## config.mk

```make
export PLATFORM = asap7
export DESIGN_NAME = mdio_phy_responder
export DESIGN_NICKNAME = d
export VERILOG_FILES = /design/src/rtl/mdio_phy_responder.sv
export SDC_FILE = /design/constraint.sdc
export NUM_CORES = 1
export LEC_CHECK = 0
export BUFFER_PORTS_ARGS = -buffer_cell BUFx2_ASAP7_75t_R
export CAP_MARGIN = 20
export CORE_MARGIN = 1
export CORE_UTILIZATION = 35
export CORNER = BC
export DETAILED_ROUTE_END_ITERATION = 7
export PLACE_DENSITY = 0.62
export SLEW_MARGIN = 20
export SYNTH_ARGS = -nofsm -noshare
export SYNTH_HDL_FRONTEND = slang
export SYNTH_SLANG_ARGS = --single-unit
```

## constraint.sdc

```tcl
# times in ps, capacitances in fF
create_clock -name clk_clk -period 660 [get_ports clk_clk]
set_input_delay 66 -clock clk_clk [delete_from_list [all_inputs] [get_ports clk_clk]]
set_output_delay 66 -clock clk_clk [all_outputs]
set_load 2 [all_outputs]
```

## src/rtl/mdio_phy_responder.sv

```systemverilog
// Clause 22 MDIO PHY target: MDC/MDIO oversampled on clk_clk, serves a 32 x 16-bit register file.
// Optional MDIO_PHY_SOFT_RESET_EN: writing BMCR with bit15 set restores all RW registers to defaults.
module mdio_phy_responder #(
  parameter logic [4:0]  PHY_ADDR = 5'h01,
  parameter logic [15:0] PHY_ID1  = 16'h0141,
  parameter logic [15:0] PHY_ID2  = 16'h0CC2
) (
  input  logic        clk_clk,
  input  logic        reset_reset_n,
  input  logic        mdc,
  input  logic        mdio_in,
  output logic        mdio_out,
  output logic        mdio_oen,
  input  logic        link_up,
  output logic        wr_strobe,
  output logic [4:0]  wr_addr,
  output logic [15:0] wr_data
);
  typedef enum logic [2:0] {S_IDLE, S_ST, S_OP, S_ADDR, S_TA, S_DATA} state_e;

  localparam logic [15:0] BMCR_RST = 16'h1140;
  localparam logic [15:0] BMSR_VAL = 16'h7949;

  state_e      state_q, state_d;
  logic [5:0]  pre_cnt_q, pre_cnt_d;
  logic [3:0]  bit_cnt_q, bit_cnt_d;
  logic [1:0]  op_q, op_d;
  logic [8:0]  addr_q, addr_d;
  logic        ours_q, ours_d;
  logic [15:0] sh_q, sh_d;
  logic        oen_q, oen_d;
  logic        out_q, out_d;
  logic        wr_stb_q, wr_stb_d;
  logic [4:0]  wr_addr_q, wr_addr_d;
  logic [15:0] wr_data_q, wr_data_d;
  logic [15:0] rf_q [32];
  logic        mdc_q1, mdc_q2, mdio_q1, mdio_q2;
  logic        mdc_rise, din, is_rd, is_wr;
  logic [9:0]  frame_addr;
  logic [15:0] rd_val;

  assign mdc_rise   = mdc_q1 & ~mdc_q2;
  assign din        = mdio_q2;
  assign frame_addr = {addr_q, din};
  assign is_rd      = ours_q & (op_q == 2'b10);
  assign is_wr      = ours_q & (op_q == 2'b01);

  assign mdio_out  = out_q;
  assign mdio_oen  = oen_q;
  assign wr_strobe = wr_stb_q;
  assign wr_addr   = wr_addr_q;
  assign wr_data   = wr_data_q;

  always_ff @(posedge clk_clk or negedge reset_reset_n) begin
    if (!reset_reset_n) begin
      mdc_q1  <= 1'b0;
      mdc_q2  <= 1'b0;
      mdio_q1 <= 1'b1;
      mdio_q2 <= 1'b1;
    end else begin
      mdc_q1  <= mdc;
      mdc_q2  <= mdc_q1;
      mdio_q1 <= mdio_in;
      mdio_q2 <= mdio_q1;
    end
  end

  // BMSR link bits (5 and 2) reflect link_up at the moment the read word is latched.
  always_comb begin
    case (frame_addr[4:0])
      5'd1:    rd_val = BMSR_VAL | {10'b0, link_up, 2'b0, link_up, 2'b0};
      5'd2:    rd_val = PHY_ID1;
      5'd3:    rd_val = PHY_ID2;
      default: rd_val = rf_q[frame_addr[4:0]];
    endcase
  end

  always_comb begin
    state_d   = state_q;
    pre_cnt_d = pre_cnt_q;
    bit_cnt_d = bit_cnt_q;
    op_d      = op_q;
    addr_d    = addr_q;
    ours_d    = ours_q;
    sh_d      = sh_q;
    oen_d     = oen_q;
    out_d     = out_q;
    wr_stb_d  = 1'b0;
    wr_addr_d = wr_addr_q;
    wr_data_d = wr_data_q;
    if (mdc_rise) begin
      case (state_q)
        S_IDLE: begin
          if (din) begin
            if (pre_cnt_q != 6'd32) pre_cnt_d = pre_cnt_q + 6'd1;
          end else begin
            if (pre_cnt_q == 6'd32) state_d = S_ST;
            pre_cnt_d = '0;
          end
        end
        S_ST: begin
          pre_cnt_d = '0;
          bit_cnt_d = '0;
          state_d   = din ? S_OP : S_IDLE;
        end
        S_OP: begin
          op_d      = {op_q[0], din};
          bit_cnt_d = bit_cnt_q + 4'd1;
          if (bit_cnt_q == 4'd1) begin
            state_d   = S_ADDR;
            bit_cnt_d = '0;
          end
        end
        S_ADDR: begin
          addr_d    = frame_addr[8:0];
          bit_cnt_d = bit_cnt_q + 4'd1;
          if (bit_cnt_q == 4'd9) begin
            state_d   = S_TA;
            bit_cnt_d = '0;
            ours_d    = (frame_addr[9:5] == PHY_ADDR) && (op_q == 2'b10 || op_q == 2'b01);
            sh_d      = rd_val;
          end
        end
        S_TA: begin
          bit_cnt_d = bit_cnt_q + 4'd1;
          if (bit_cnt_q == 4'd0) begin
            if (is_rd) begin
              oen_d = 1'b0;
              out_d = 1'b0;
            end
          end else begin
            state_d   = S_DATA;
            bit_cnt_d = '0;
            sh_d      = {sh_q[14:0], din};
            if (is_rd) out_d = sh_q[15];
          end
        end
        S_DATA: begin
          // One shift register serves both directions: MSB drives reads, LSB collects writes.
          sh_d      = {sh_q[14:0], din};
          bit_cnt_d = bit_cnt_q + 4'd1;
          if (is_rd) out_d = sh_q[15];
          if (bit_cnt_q == 4'd15) begin
            state_d   = S_IDLE;
            pre_cnt_d = '0;
            bit_cnt_d = '0;
            oen_d     = 1'b1;
            out_d     = 1'b1;
            if (is_wr) begin
              wr_stb_d  = 1'b1;
              wr_addr_d = addr_q[4:0];
              wr_data_d = {sh_q[14:0], din};
            end
          end
        end
        default: state_d = S_IDLE;
      endcase
    end
  end

  always_ff @(posedge clk_clk or negedge reset_reset_n) begin
    if (!reset_reset_n) begin
      state_q   <= S_IDLE;
      pre_cnt_q <= '0;
      bit_cnt_q <= '0;
      ours_q    <= 1'b0;
      oen_q     <= 1'b1;
      out_q     <= 1'b1;
      wr_stb_q  <= 1'b0;
      wr_addr_q <= '0;
      wr_data_q <= '0;
    end else begin
      state_q   <= state_d;
      pre_cnt_q <= pre_cnt_d;
      bit_cnt_q <= bit_cnt_d;
      ours_q    <= ours_d;
      oen_q     <= oen_d;
      out_q     <= out_d;
      wr_stb_q  <= wr_stb_d;
      wr_addr_q <= wr_addr_d;
      wr_data_q <= wr_data_d;
    end
  end

  always_ff @(posedge clk_clk) begin
    op_q   <= op_d;
    addr_q <= addr_d;
    sh_q   <= sh_d;
  end

  // Registers 1..3 are constant; writes to them still strobe but never land.
  always_ff @(posedge clk_clk or negedge reset_reset_n) begin
    if (!reset_reset_n) begin
      for (int i = 0; i < 32; i++) rf_q[i] <= '0;
      rf_q[0] <= BMCR_RST;
    end else if (wr_stb_d && (wr_addr_d == 5'd0 || wr_addr_d > 5'd3)) begin
`ifdef MDIO_PHY_SOFT_RESET_EN
      if (wr_addr_d == 5'd0 && wr_data_d[15]) begin
        for (int i = 0; i < 32; i++) rf_q[i] <= '0;
        rf_q[0] <= BMCR_RST;
      end else begin
        rf_q[wr_addr_d] <= wr_data_d;
      end
`else
      rf_q[wr_addr_d] <= wr_data_d;
`endif
    end
  end

endmodule

```

## asap7_excerpts/config.mk

```make
# From asap7/config.mk (excerpt)
# The design's config.mk overrides what is set with ?=.
export DONT_USE_CELLS          = *x1p*_ASAP7* *xp*_ASAP7*
export DONT_USE_CELLS          += SDF* ICG*
export PLACE_DENSITY ?= 0.60
export MIN_ROUTING_LAYER       ?= M2
export MIN_CLK_ROUTING_LAYER   ?= M4
export MAX_ROUTING_LAYER       ?= M7
```

## asap7_excerpts/tech.lef

```lef
# From asap7/lef/asap7_tech_1x_201209.lef (excerpt)
LAYER M1
  TYPE ROUTING ;
  DIRECTION VERTICAL ;
  PITCH 0.036 ;
  WIDTH 0.018 ;
END M1
LAYER M2
  TYPE ROUTING ;
  DIRECTION HORIZONTAL ;
  WIDTH 0.018 ;
  PITCH 0.045 0.036 ;
END M2
LAYER M3
  TYPE ROUTING ;
  DIRECTION VERTICAL ;
  PITCH 0.036 ;
  WIDTH 0.018 ;
END M3
LAYER M4
  TYPE ROUTING ;
  DIRECTION HORIZONTAL ;
  PITCH 0.048 ;
  WIDTH 0.024 ;
END M4
LAYER M5
  TYPE ROUTING ;
  DIRECTION VERTICAL ;
  PITCH 0.048 ;
  WIDTH 0.024 ;
END M5
LAYER M6
  TYPE ROUTING ;
  DIRECTION HORIZONTAL ;
  PITCH 0.064 ;
  WIDTH 0.032 ;
END M6
LAYER M7
  TYPE ROUTING ;
  DIRECTION VERTICAL ;
  PITCH 0.064 ;
  WIDTH 0.032 ;
  TYPE ROUTING ;
  DIRECTION VERTICAL ;
END M7
# From asap7/lef/asap7sc7p5t_28_R_1x_220121a.lef (excerpt)
SITE asap7sc7p5t
  CLASS CORE ;
  SIZE 0.054 BY 0.270 ;
END asap7sc7p5t
```

## asap7_excerpts/setRC.tcl

```tcl
# From asap7/setRC.tcl (excerpt)
# Resistance in kohm and capacitance in fF, per um of wire. Final timing uses extracted values instead.
set_layer_rc -layer M2 -resistance 4.62311E-02 -capacitance 1.84542E-01
set_layer_rc -layer M3 -resistance 3.63251E-02 -capacitance 1.53955E-01
set_layer_rc -layer M4 -resistance 2.03083E-02 -capacitance 1.89434E-01
set_layer_rc -layer M5 -resistance 1.93005E-02 -capacitance 1.71593E-01
set_layer_rc -layer M6 -resistance 1.18619E-02 -capacitance 1.76146E-01
set_layer_rc -layer M7 -resistance 1.25311E-02 -capacitance 1.47030E-01
set_wire_rc -signal -resistance 3.23151E-02 -capacitance 1.73323E-01
set_wire_rc -clock -resistance 5.13971E-02 -capacitance 1.44549E-01
```

## asap7_excerpts/cells.lib

```liberty
/* Excerpt of the cell library that the flow read, with its values unchanged. It holds, for a
   selection of cell families, the type with the most instances after synthesis of the first run. It
   also covers part of the worst setup path after synthesis of the first run. Delay tables are given
   for some arcs of that path, cut to the rows and columns near its slews and loads. Units and
   nominal conditions, the same in each file, are given once. Other cells, attributes and tables are
   omitted. */
/* asap7/lib/NLDM/asap7sc7p5t_INVBUF_RVT_FF_nldm_220122.lib.gz */
library (asap7sc7p5t_INVBUF_RVT_FF_nldm_211120) {
  delay_model : table_lookup;
  capacitive_load_unit (1,ff);
  leakage_power_unit : "1pW";
  time_unit : "1ps";
  voltage_unit : "1V";
  input_threshold_pct_fall : 50;
  input_threshold_pct_rise : 50;
  nom_temperature : 0;
  nom_voltage : 0.77;
  output_threshold_pct_fall : 50;
  output_threshold_pct_rise : 50;
  slew_lower_threshold_pct_fall : 10;
  slew_lower_threshold_pct_rise : 10;
  slew_upper_threshold_pct_fall : 90;
  slew_upper_threshold_pct_rise : 90;
  operating_conditions (PVT_0P77V_0C) {
    process : 1;
    temperature : 0;
    voltage : 0.77;
  }
  lu_table_template (delay_template_7x7_x1) {
    variable_1 : input_net_transition;
    variable_2 : total_output_net_capacitance;
  }
  cell (BUFx2_ASAP7_75t_R) {
    area : 0.0729;
    leakage_power () {
      value : 86.9786;
    }
    pin (Y) {
      direction : output;
      function : "A";
    }
    pin (A) {
      direction : input;
      capacitance : 0.577042;
      rise_capacitance : 0.577042;
      fall_capacitance : 0.576706;
    }
  }
  cell (BUFx6f_ASAP7_75t_R) {
    area : 0.1458;
    pin (Y) {
      direction : output;
      function : "A";
      timing () {
        related_pin : "A";
        timing_sense : positive_unate;
        timing_type : combinational;
        cell_fall (delay_template_7x7_x1) {
          index_1 ("5, 10, 20");
          index_2 ("2.88, 5.76, 11.52");
          values ( \
            "11.6621, 13.293, 16.0337", \
            "13.3651, 14.9841, 17.745", \
            "16.4406, 18.0847, 20.795" \
          );
        }
      }
    }
    pin (A) {
      direction : input;
      capacitance : 1.33316;
      rise_capacitance : 1.33316;
      fall_capacitance : 1.32962;
    }
  }
  cell (INVx1_ASAP7_75t_R) {
    area : 0.04374;
    leakage_power () {
      value : 32.6162;
    }
    pin (Y) {
      direction : output;
      function : "!A";
    }
    pin (A) {
      direction : input;
      capacitance : 0.683716;
      rise_capacitance : 0.683678;
      fall_capacitance : 0.683716;
    }
  }
  cell (INVx4_ASAP7_75t_R) {
    area : 0.08748;
    pin (Y) {
      direction : output;
      function : "!A";
      timing () {
        related_pin : "A";
        timing_sense : negative_unate;
        timing_type : combinational;
        cell_rise (delay_template_7x7_x1) {
          index_1 ("5, 10");
          index_2 ("2.88, 5.76");
          values ( \
            "4.96715, 6.92982", \
            "6.37304, 8.66203" \
          );
        }
      }
    }
    pin (A) {
      direction : input;
      capacitance : 2.5933;
      rise_capacitance : 2.5933;
      fall_capacitance : 2.58961;
    }
  }
}
/* asap7/lib/NLDM/asap7sc7p5t_OA_RVT_FF_nldm_211120.lib.gz */
library (asap7sc7p5t_OA_RVT_FF_nldm_211120) {
  cell (OA21x2_ASAP7_75t_R) {
    area : 0.10206;
    leakage_power () {
      value : 118.393;
    }
    pin (Y) {
      direction : output;
      function : "(A1 * B) + (A2 * B)";
    }
    pin (A1) {
      direction : input;
      capacitance : 0.618357;
      rise_capacitance : 0.61012;
      fall_capacitance : 0.618357;
    }
    pin (A2) {
      direction : input;
      capacitance : 0.64849;
      rise_capacitance : 0.64849;
      fall_capacitance : 0.648421;
    }
    pin (B) {
      direction : input;
      capacitance : 0.636321;
      rise_capacitance : 0.636321;
      fall_capacitance : 0.629252;
    }
  }
}
/* asap7/lib/NLDM/asap7sc7p5t_SIMPLE_RVT_FF_nldm_211120.lib.gz */
library (asap7sc7p5t_SIMPLE_RVT_FF_nldm_250407) {
  lu_table_template (delay_template_7x7) {
    variable_1 : input_net_transition;
    variable_2 : total_output_net_capacitance;
  }
  cell (NAND2x1_ASAP7_75t_R) {
    area : 0.08748;
    cell_leakage_power : 73.0228;
    leakage_power () {
      value : 73.0228;
    }
    pin (Y) {
      direction : output;
      function : "(!A) + (!B)";
      timing () {
        related_pin : "B";
        timing_sense : negative_unate;
        timing_type : combinational;
        cell_rise (delay_template_7x7) {
          index_1 ("5, 10, 20, 40");
          index_2 ("0.72, 1.44");
          values ( \
            "6.22961, 8.31209", \
            "7.80387, 9.91639", \
            "10.0462, 12.84", \
            "13.3297, 16.99" \
          );
        }
      }
    }
    pin (A) {
      direction : input;
      capacitance : 1.07898;
      rise_capacitance : 1.07898;
      fall_capacitance : 1.04531;
    }
    pin (B) {
      direction : input;
      capacitance : 1.08055;
      rise_capacitance : 1.07894;
      fall_capacitance : 1.08055;
    }
  }
  cell (OR2x6_ASAP7_75t_R) {
    area : 0.17496;
    pin (Y) {
      direction : output;
      function : "(A) + (B)";
      timing () {
        related_pin : "A";
        timing_sense : positive_unate;
        timing_type : combinational;
        cell_fall (delay_template_7x7) {
          index_1 ("5, 10, 20");
          index_2 ("2.88, 5.76");
          values ( \
            "18.0813, 20.1035", \
            "19.5916, 21.6089", \
            "22.7195, 24.7226" \
          );
        }
      }
    }
    pin (A) {
      direction : input;
      capacitance : 1.11296;
      rise_capacitance : 1.11296;
      fall_capacitance : 1.11205;
    }
    pin (B) {
      direction : input;
      capacitance : 1.10821;
      rise_capacitance : 1.08337;
      fall_capacitance : 1.10821;
    }
  }
}
/* asap7/lib/NLDM/asap7sc7p5t_SEQ_RVT_FF_nldm_220123.lib */
library (asap7sc7p5t_SEQ_RVT_FF_nldm_220123) {
  lu_table_template (delay_template_7x7) {
    variable_1 : input_net_transition;
    variable_2 : total_output_net_capacitance;
  }
  cell (DFFASRHQNx1_ASAP7_75t_R) {
    area : 0.37908;
    leakage_power () {
      value : 190.671;
    }
    pin (QN) {
      direction : output;
      function : "IQN";
      timing () {
        related_pin : "CLK";
        timing_sense : non_unate;
        timing_type : rising_edge;
        cell_fall (delay_template_7x7) {
          index_1 ("5, 10");
          index_2 ("1.44, 2.88, 5.76, 11.52");
          values ( \
            "40.4407, 46.7566, 56.3899, 71.9257", \
            "41.9779, 48.2945, 57.9249, 73.4601" \
          );
        }
      }
    }
    pin (CLK) {
      direction : input;
      capacitance : 0.503152;
      rise_capacitance : 0.503152;
      fall_capacitance : 0.502958;
    }
    pin (D) {
      direction : input;
      capacitance : 0.623429;
      rise_capacitance : 0.623429;
      fall_capacitance : 0.620511;
    }
    pin (RESETN) {
      direction : input;
      capacitance : 0.802909;
      rise_capacitance : 0.802909;
      fall_capacitance : 0.800303;
    }
    pin (SETN) {
      direction : input;
      capacitance : 1.16446;
      rise_capacitance : 1.16211;
      fall_capacitance : 1.16446;
    }
    ff (IQN,IQNN) {
      clear : "!SETN";
      clocked_on : "CLK";
      next_state : "!D";
      preset : "!RESETN";
    }
  }
}
```

---- Use of the excerpt's cells after synthesis of the first run ----
cells by type
  library cell                   count  area of all instances (um^2)
  NAND2x1                        642    56.162
  OA21x2                         529    53.990
  DFFASRHQNx1                    506    191.814
  BUFx2                          221    16.111
  INVx1                          216    9.448
  BUFx6f                         16     2.333
  OR2x6                          1      0.175
  INVx4                          1      0.087
  types not in the excerpt (35)  728    81.896
  total                          2860   412.016

---- Cell delays on the worst setup path before layout of the first run ----
OpenSTA, ideal clock, no wires.
launch
  path kind ............................... flip-flop to flip-flop
  clock arrival at the launching flip-flop .. 0.0 ps
arc by arc
  library cell  arc        transitions   input slew (ps)  fanout  load capacitance (fF)  arc delay (ps)
  DFFASRHQNx1   CLK to QN  rise to fall  0.0              6       5.13                   52.7
  OR4x1         C to Y     fall to fall  37.5             2       1.23                   32.4
  OR4x1         D to Y     fall to fall  13.1             1       1.33                   29.2
  BUFx6f        A to Y     fall to fall  13.1             9       5.99                   16.1
  OR2x6         A to Y     fall to fall  8.6              4       4.37                   20.2
  INVx4         A to Y     fall to rise  9.8              2       3.24                   6.6
  AO21x2        A2 to Y    rise to rise  7.7              3       2.52                   17.8
  INVx2         A to Y     rise to fall  12.0             3       2.37                   7.3
  BUFx6f        A to Y     fall to fall  8.7              10      5.58                   14.4
  OR5x1         D to Y     fall to fall  8.2              1       1.33                   34.3
  BUFx6f        A to Y     fall to fall  15.0             5       6.78                   17.0
  BUFx6f        A to Y     fall to fall  9.3              10      8.21                   15.9
  NAND2x1       B to Y     fall to rise  10.4             1       0.64                   7.6
  OA21x2        B to Y     rise to rise  12.9             1       0.62                   16.2
at the end point
  arrival time ............................ 287.8 ps
  required time ........................... 645.3 ps
  slack ................................... 357.5 ps

==> results of run 1 <==
==> flip-flops by register name, summed over array words and instances (netlist names), 2 cells and up <==
| name | count |
|---|---|
| rf_q | 464 |
| sh_q | 16 |
| wr_data | 16 |
| addr_q | 9 |
| pre_cnt_q | 6 |
| wr_addr | 5 |
| bit_cnt_q | 4 |
| state_q | 3 |
| op_q | 2 |
==> power by group through the flow <==
stage / registers, W / logic [W] / clock network, W
6_report: 0.000688 / 0.000132 / 0.000928
3_5_place_dp: 0.000708 / 0.000125 / 0
2_1_floorplan: 0.000707 / 0.0000928 / 0
3_3_place_gp: 0.000708 / 0.000126 / 0
5_1_grt: 0.000688 / 0.000140 / 0.000970
4_1_cts: 0.000689 / 0.000126 / 0.000936
==> cells by family after synthesis <==
family          synth area share [%]
buf+inv                        7.799
other cells                  0.01062
xor+xnor                      0.1557
simple gates                   19.72
compound gates                 23.85
flops                          48.47
==> cell usage after synthesis, drive strengths merged (4+ instances only) <==
master	n
BUF	269
AO22	14
AND4	13
OAI21	42
OR2	23
AOI211	7
OA21	529
NAND2	642
OAI22	11
OR3	86
AOI21	13
AO32	5
AND2	72
OA211	181
AO221	6
DFFASRHQN	506
OR4	26
AND3	16
INV	219
AO33	4
OR5	19
AO21	104
DFFHQN	27
NOR2	11
==> through the flow <==
stage,cell area (µm²),util [%],power (W)
detailed placement,427.8,36.73,0.0008334
global route,443.4,38.07,0.001798
global placement,426.5,36.62,0.0008335
finish,443.4,38.07,0.001749
floorplan,434.1,-,0.0007993
CTS,440.4,37.81,0.001752
==> layer usage <==
metal | GRT usage, % | routed length [µm] | up-vias | share of wire [%]
M1 | - | - | 9742 | -
M2 | 23.00 | 3960 | 16414 | 40
M3 | 17.60 | 4706 | 1866 | 47
M4 | 2.075 | 1168 | 124 | 12
M5 | 0.7993 | 141 | 2 | 1.4
M6 | 0 | 3 | 0 | 0.030
M7 | 0 | 0 | - | 0
==> area by class of cell <==
| class | instances | area (µm²) |
|---|---|---|
| tie | 506 | 22.13 |
| clock buffer | 39 | 10.70 |
| clock inverter | 15 | 1.516 |
| multi-input combinational | 1838 | 180.2 |
| timing repair buffer | 88 | 10.26 |
| tap | 316 | 9.215 |
| sequential | 533 | 199.7 |
| fill | 5508 | 721.3 |
| inverter | 219 | 9.696 |
==> cell usage in the layout (no fill, tap or decap), types with 7 or more instances in the layout <==
master,netlist,layout
AND2x2,72,72
AND3x1,16,16
AND4x1,13,13
AO21x1,102,102
AO22x1,14,14
AOI211x1,7,7
AOI21x1,13,13
BUFx12,0,10
BUFx16f,0,29
BUFx2,221,34
BUFx3,25,26
BUFx6f,16,16
BUFx8,0,7
DFFASRHQNx1,506,506
DFFHQNx1,27,26
INVx1,216,214
INVx3,1,9
NAND2x1,642,642
NOR2x1,11,11
OA211x2,181,181
OA21x2,529,529
OAI21x1,42,42
OAI22x1,11,11
OR2x2,22,22
OR3x1,86,86
OR4x1,25,25
OR5x1,19,19
TIEHIx1,1,506
==> critical path, delay by kind of cell, from the launching register on <==
| family | cells | cell delay, ps |
|---|---|---|
| and+or+nand+nor | 4 | 260 |
| AOI/OAI and AO/OA | 2 | 55 |
| DFF | 1 | 74 |
| buffers and inverters | 3 | 91 |
==> how the worst min path moves through the flow <==
| stage | from | endpoint | cells past startpoint |
|---|---|---|---|
| after floorplan | mdio_q1$_DFF_PN1_ | din$_DFF_PN1_ | 1 |
| after global placement | mdio_q1$_DFF_PN1_ | din$_DFF_PN1_ | 1 |
| after detailed placement | mdio_q1$_DFF_PN1_ | din$_DFF_PN1_ | 1 |
| after CTS | mdio_in | mdio_q1$_DFF_PN1_ | 3 |
| after global routing | mdio_in | mdio_q1$_DFF_PN1_ | 3 |
| final | mdio_in | mdio_q1$_DFF_PN1_ | 3 |
==> results.md, run 1 <==
- Outcome: completed
- Setup-failing EPs final: 0
- Share of cells above drive strength 1: between 20% and 30%
- Die height: between 30 and 40 µm
- Pint: 0.001203 W
- Final worst slack: roughly 120 ps
- CTS max path bufs: 3
- Leakage power: between 200 and 250 nW
- Routed Antenna Nets: 0
- Final WL: about 10 mm
- Yosys reg bits: 533
- Placed insts: 3,480
- Slew Limit Fails: 0
- Worst EP arrival: 596 ps
- Max frequency: between 1.5 and 2 GHz
- Core Area: 0.001165 mm²
- Hold WC Path Type: primary input to register
- Final nets: 3,220
- CP Cell Sequence: INVx1, OR4x1, OR2x6, INVx4, AO21x2, INVx2, OR5x1, NAND2x1, OA21x2
- Ports: 29
- Register area share after synthesis: between 40 and 50%
- CP Capture Type: register
- Post_cts resized: 0
- R2R Path End: rf_q[241]$_DFFE_PN0P_
- CTS tree: done
- FF-to-FF path depth: 9
- Worst setup path start: state_q[1]$_DFFE_PN0P_
- DRC violations left: 0
- Worst vdd rail ir drop: around 2700 µV
- Area share of the largest cell type after synthesis: between 40% and 50%
- First-pass GRT wire length: approximately 15 mm
- Gr usage total: approximately 8.9%
- Sw frac: around 31%
- Slew at the pin closest to its max-slew limit: approximately 240 ps
- DR pass1 iterations: 4
- Initial DRC count: 845
- Root Driver: BUFx8
- Min Tclk post-route: around 540 ps
- Hold Buf Count CTS: 5
- Setup repair bufs after CTS: 0
- Reg power frac: between 30 and 40%
- Top_reg_cell synth: DFFASRHQNx1
- Yosys Warn Count: 1
- Power density cells: about 3900 mW/mm²
- Clock share of power: a little over half
- Synth unique cells: 43
- Grt ovf: 0
- Average size of a mapped cell: about 0.14 µm²
- Vias per cell: 7.920
- Comb power frac: under 10%
- Post-Syn Area: about 400 µm²
- Area leader, netlist: DFFASRHQNx1
- Reg2reg setup slack: roughly 120 ps
- Clk sinks: between 500 and 600
- Diodes inserted: 0
- Synth area leaders: DFFASRHQNx1 47%, NAND2x1 14%, OA21x2 13%
- Pin count of the biggest net entering global routing: ~110
- Worst Setup EP: rf_q[241]$_DFFE_PN0P_
- Final Non-Filler Cells: between 3,000 and 4,000
- Clock slew at reported path FFs: 15 ps
- WS Path Type: register to register
- Final hold vios: 0
- H-tree level count: 1
- Slowest cell delay on critical path: between 100 and 150 ps
- Drt wl/cell: between 2 and 3 µm
- TNS Setup: 0 ps
- WP data required: around 720 ps
- Critical path fanouts, max: 32
- Final worst-path cycle share: about four fifths
- Vias in the first global route: about 24,000
- Critical Path Slowest Stage Cell: OR5x1
- Die Outline Area: about 0.0013 mm²
- Switching pwr: approximately 0.00055 W
- Async SR Flop Fraction: a little over nine tenths
- Clock latency reported for the late side of the worst-skew pair: around 82 ps
- Mapped Cells: 2,860
- Die width: between 30 and 40 µm
- Startpoint types: register
- Initial Util: 35.38%
- Setup Skew: 12.04 ps
- Via count: roughly 28,000
- FF-to-FF Start: state_q[1]$_DFFE_PN0P_
- Number of max-cap violations: 0
- PortBufs: 28
- Synthesis-to-finish area growth: 7.612%
- Rows: ~130
- Worst rel slew slack: approximately a quarter
- Num CTS Buffers: 29
- DP Wirelength: approximately 5.9 mm
- Setup repair after global routing missed its margin: no
- Worst hold margin: ~9.3 ps
- Final GP Congestion: around 0.57
- Pre-CTS worst setup slack: 153.6 ps
(Power assumes the default switching activity.)
==> run 2, diff against run 1 <==
--- a/config.mk
+++ b/config.mk
@@ -11,7 +11,7 @@
 export CORE_UTILIZATION = 35
 export CORNER = BC
 export DETAILED_ROUTE_END_ITERATION = 7
-export PLACE_DENSITY = 0.62
+export PLACE_DENSITY = 0.63
 export SLEW_MARGIN = 20
 export SYNTH_ARGS = -nofsm -noshare
 export SYNTH_HDL_FRONTEND = slang
==> constraint.sdc (replaced) <==
# times in ps, capacitances in fF
create_clock -name clk_clk -period 440 [get_ports clk_clk]
set_input_delay 44 -clock clk_clk [delete_from_list [all_inputs] [get_ports clk_clk]]
set_output_delay 44 -clock clk_clk [all_outputs]
set_load 2 [all_outputs]
==> results.md, run 2 (synthesized netlist as in run 1, its figures left out) <==
- Rows: 126 (unchanged)
- Worst rel slew slack: 26.00% (+1.3 points)
- Finished Core Util: 38.13% (+0.060 points)
- Max frequency: 2.414 GHz (+29%)
- Wl on M2: 3.993 mm (+0.83%)
- Sequential cell area: 199.7 µm² (unchanged)
- Commonest non-fill, non-tap cell in the layout: NAND2x1
- Worst hold margin: 4.668 ps (-4.668 ps)
- Critical path fanouts, max: 29 (-9.4%)
- Die Outline Area: 0.001318 mm² (unchanged)
- Fillers: 5,606 (+1.8%)
- Clock share of power: 53.0% (about the same)
- Switching pwr: 0.0008024 W (+47%)
- R2R Path End: rf_q[244]$_DFFE_PN0P_
- Hold WC Path Type: primary input to register
- FF-to-FF path depth: 10 (+1)
- Setup repair after global routing missed its margin: no
- Initial Util: 35.38% (unchanged)
- Ports: 29 (unchanged)
- Worst setup path start: bit_cnt_q[2]$_DFFE_PN0P_
- DR pass1 iterations: 5 (+1)
- Worst vdd rail ir drop: 3894 µV (+44%)
- Pint: 0.001809 W (+50%)
- Post_cts resized: 0 (unchanged)
- Root Driver: BUFx8
- Slew Limit Fails: 0 (unchanged)
- CP bufs+invs: 3 (unchanged)
- Gr usage total: 8.917% (+0.027 points)
- Sw frac: 30.72% (-0.47 points)
- HP Start: link_up
- Num CTS Buffers: 29 (unchanged)
- Crit path max-delay family: simple AND/OR/NAND/NOR gates
- Worst Setup EP: rf_q[244]$_DFFE_PN0P_
- Number of max-cap violations: 0 (unchanged)
- Die height: 36.31 µm (unchanged)
- Final worst-path cycle share: 94.16% (+13 points)
- Final WL: 10.00 mm (+0.20%)
- Slowest cell delay on critical path: 68 ps (-44 ps)
- DP Wirelength: 6.202 mm (+4.6%)
- Routed Antenna Nets: 0 (unchanged)
- DR WL M3: 4.827 mm (+2.6%)
- Outcome: completed
- Clock latency reported for the late side of the worst-skew pair: 82 ps (about the same)
- Diodes inserted: 0 (unchanged)
- TNS Setup: 0 ps (unchanged)
- Vias per cell: 7.897 (-0.30%)
- Min Tclk post-route: 414.3 ps (-121.5 ps)
- WS Path Type: register to register
- Final nets: 3,256 (+1.1%)
- CTS tree: done
- First-pass GRT wire length: 14.78 mm (+1.1%)
- Pin count of the biggest net entering global routing: 95 (-16%)
- Clock slew at reported path FFs: 14 ps (about the same)
- Synthesis-to-finish area growth: 7.782%
- CP Capture Type: register
- Final Non-Filler Cells: 3,587 (+0.93%)
- Initial DRC count: 777 (-8.0%)
- Clk sinks: 533 (unchanged)
- Die width: 36.31 µm (unchanged)
- Grt ovf: 0 (unchanged)
- Vias in the first global route: 23,960 (+1.3%)
- FF-to-FF Start: bit_cnt_q[2]$_DFFE_PN0P_
- CTS max path bufs: 3 (unchanged)
- Leakage power: 241.3 nW (-0.27%)
- H-tree level count: 1 (unchanged)
- Power density cells: 5882 mW/mm² (+49%)
- DRC violations left: 0 (unchanged)
- PortBufs: 28 (unchanged)
- Startpoint types: register
- Core Area: 0.001165 mm² (unchanged)
- Reg power frac: 39.4% (about the same)
- Max reg flops: 464 (unchanged)
- Slew at the pin closest to its max-slew limit: 236.8 ps (-4.036 ps)
- Reg2reg setup slack: 26 ps (-98 ps)
- Drt wl/cell: 2.788 µm (-0.72%)
- M4 WL: 1.059 mm (-9.3%)
- CP Cell Sequence: OR4x1, OR4x1, OR2x6, INVx4, AO21x2, INVx2, OR5x1, BUFx6f, NAND2x1, OA21x2
- Worst EP arrival: 479 ps (-118 ps)
- PnR Total Power: 0.002612 W (+49%)
- Area of the multi-input gates: 180.2 µm² (unchanged)
- WP data required: 504 ps (-216 ps)
- CP most frequent cell: OR4x1
- Share of cells above drive strength 1: 30.63% (+0.71 points)
- Final GP Congestion: 0.5875 (+2.5%)
- Comb power frac: 7.5% (about the same)
- Most frequent cells in the layout: 642 x NAND2x1, 529 x OA21x2, 506 x DFFASRHQNx1, 506 x TIEHIx1, 214 x INVx1
- Critical Path Slowest Stage Cell: OR5x1
- Critical path depth: 10 (+1)
- Via count: 28,325 (+0.63%)
- Placed insts: 3,525 (+1.3%)
- Final hold vios: 0 (unchanged)
- Setup-failing EPs final: 0 (unchanged)
- Largest Register: rf_q
- Setup Skew: 10.25 ps (-1.790 ps)
-- run 2: cell types whose count changed in the layout (fill, tap and decap cells not counted) --
cell          change
BUFx10            -5
BUFx5             +4
BUFx12            -5
CKINVDCx5p33      -1
INVx5             -1
BUFx16f           -3
BUFx2             +7
BUFx3            +41
BUFx6f            +2
INVx3             -4
BUFx8             -1
INVx2             +1
INVx4             -2
-- run 2: worst reg2reg max path, stage delays in order, from the launching register on --
cell and delay, ps:
DFFASRHQNx1 58, OR4x1 35, OR4x1 33, OR2x6 28, INVx4 24, AO21x2 53, INVx2 22, OR5x1 69
BUFx6f 32, NAND2x1 30, OA21x2 17
-- run 2: area by class of cell --
type | count | share of cell area (%)
tap | 316 | 2.075
multi-input combinational | 1838 | 40.57
clock inverter | 8 | 0.1543
clock buffer | 43 | 2.492
sequential | 533 | 44.97
timing repair buffer | 124 | 2.574
inverter | 219 | 2.183
tie | 506 | 4.984
-- run 2: power by group through the flow --
stage	clock, W	combinational (W)	sequential [W]
3_3_place_gp	0	0.000190	0.00106
3_5_place_dp	0	0.000190	0.00106
5_1_grt	0.00145	0.000208	0.00103
2_1_floorplan	0	0.000139	0.00106
4_1_cts	0.00140	0.000193	0.00103
6_report	0.00139	0.000196	0.00103
-- run 2: timing repair --
item                                    in CTS  in global routing
hold buffers                                11                  0
setup buffers                                0                  0
endpoints found under the setup margin       0                  0
endpoints found under the hold margin       49                  0
-- run 2: through the flow --
step | area [µm²] | worst slack (ps)
2_1_floorplan | 434.1 | 137.5
3_3_place_gp | 431.5 | 51.98
3_5_place_dp | 431.5 | 49.11
4_1_cts | 444.1 | 49.70
5_1_grt | 444.1 | 27.27
6_report | 444.1 | 25.70
-- run 2: metal layers --
layer | GRT usage (%) | vias up | part of all wire [%]
M7 | 0 | - | 0
M6 | 0 | 0 | 0
M3 | 17.71 | 1673 | 48
M5 | 0.6812 | 2 | 1.2
M1 | - | 9811 | -
M2 | 23.14 | 16732 | 40
M4 | 2.049 | 107 | 11
-- run 2: worst min path at each step --
stage,endpoint,slack [ps],cells after the start
6_report,sh_q[2]$_DFFE_PP_,5,4
5_1_grt,sh_q[2]$_DFFE_PP_,3,4
3_5_place_dp,din$_DFF_PN1_,31,1
2_1_floorplan,din$_DFF_PN1_,18,0
3_3_place_gp,din$_DFF_PN1_,32,1
4_1_cts,sh_q[2]$_DFFE_PP_,2,4
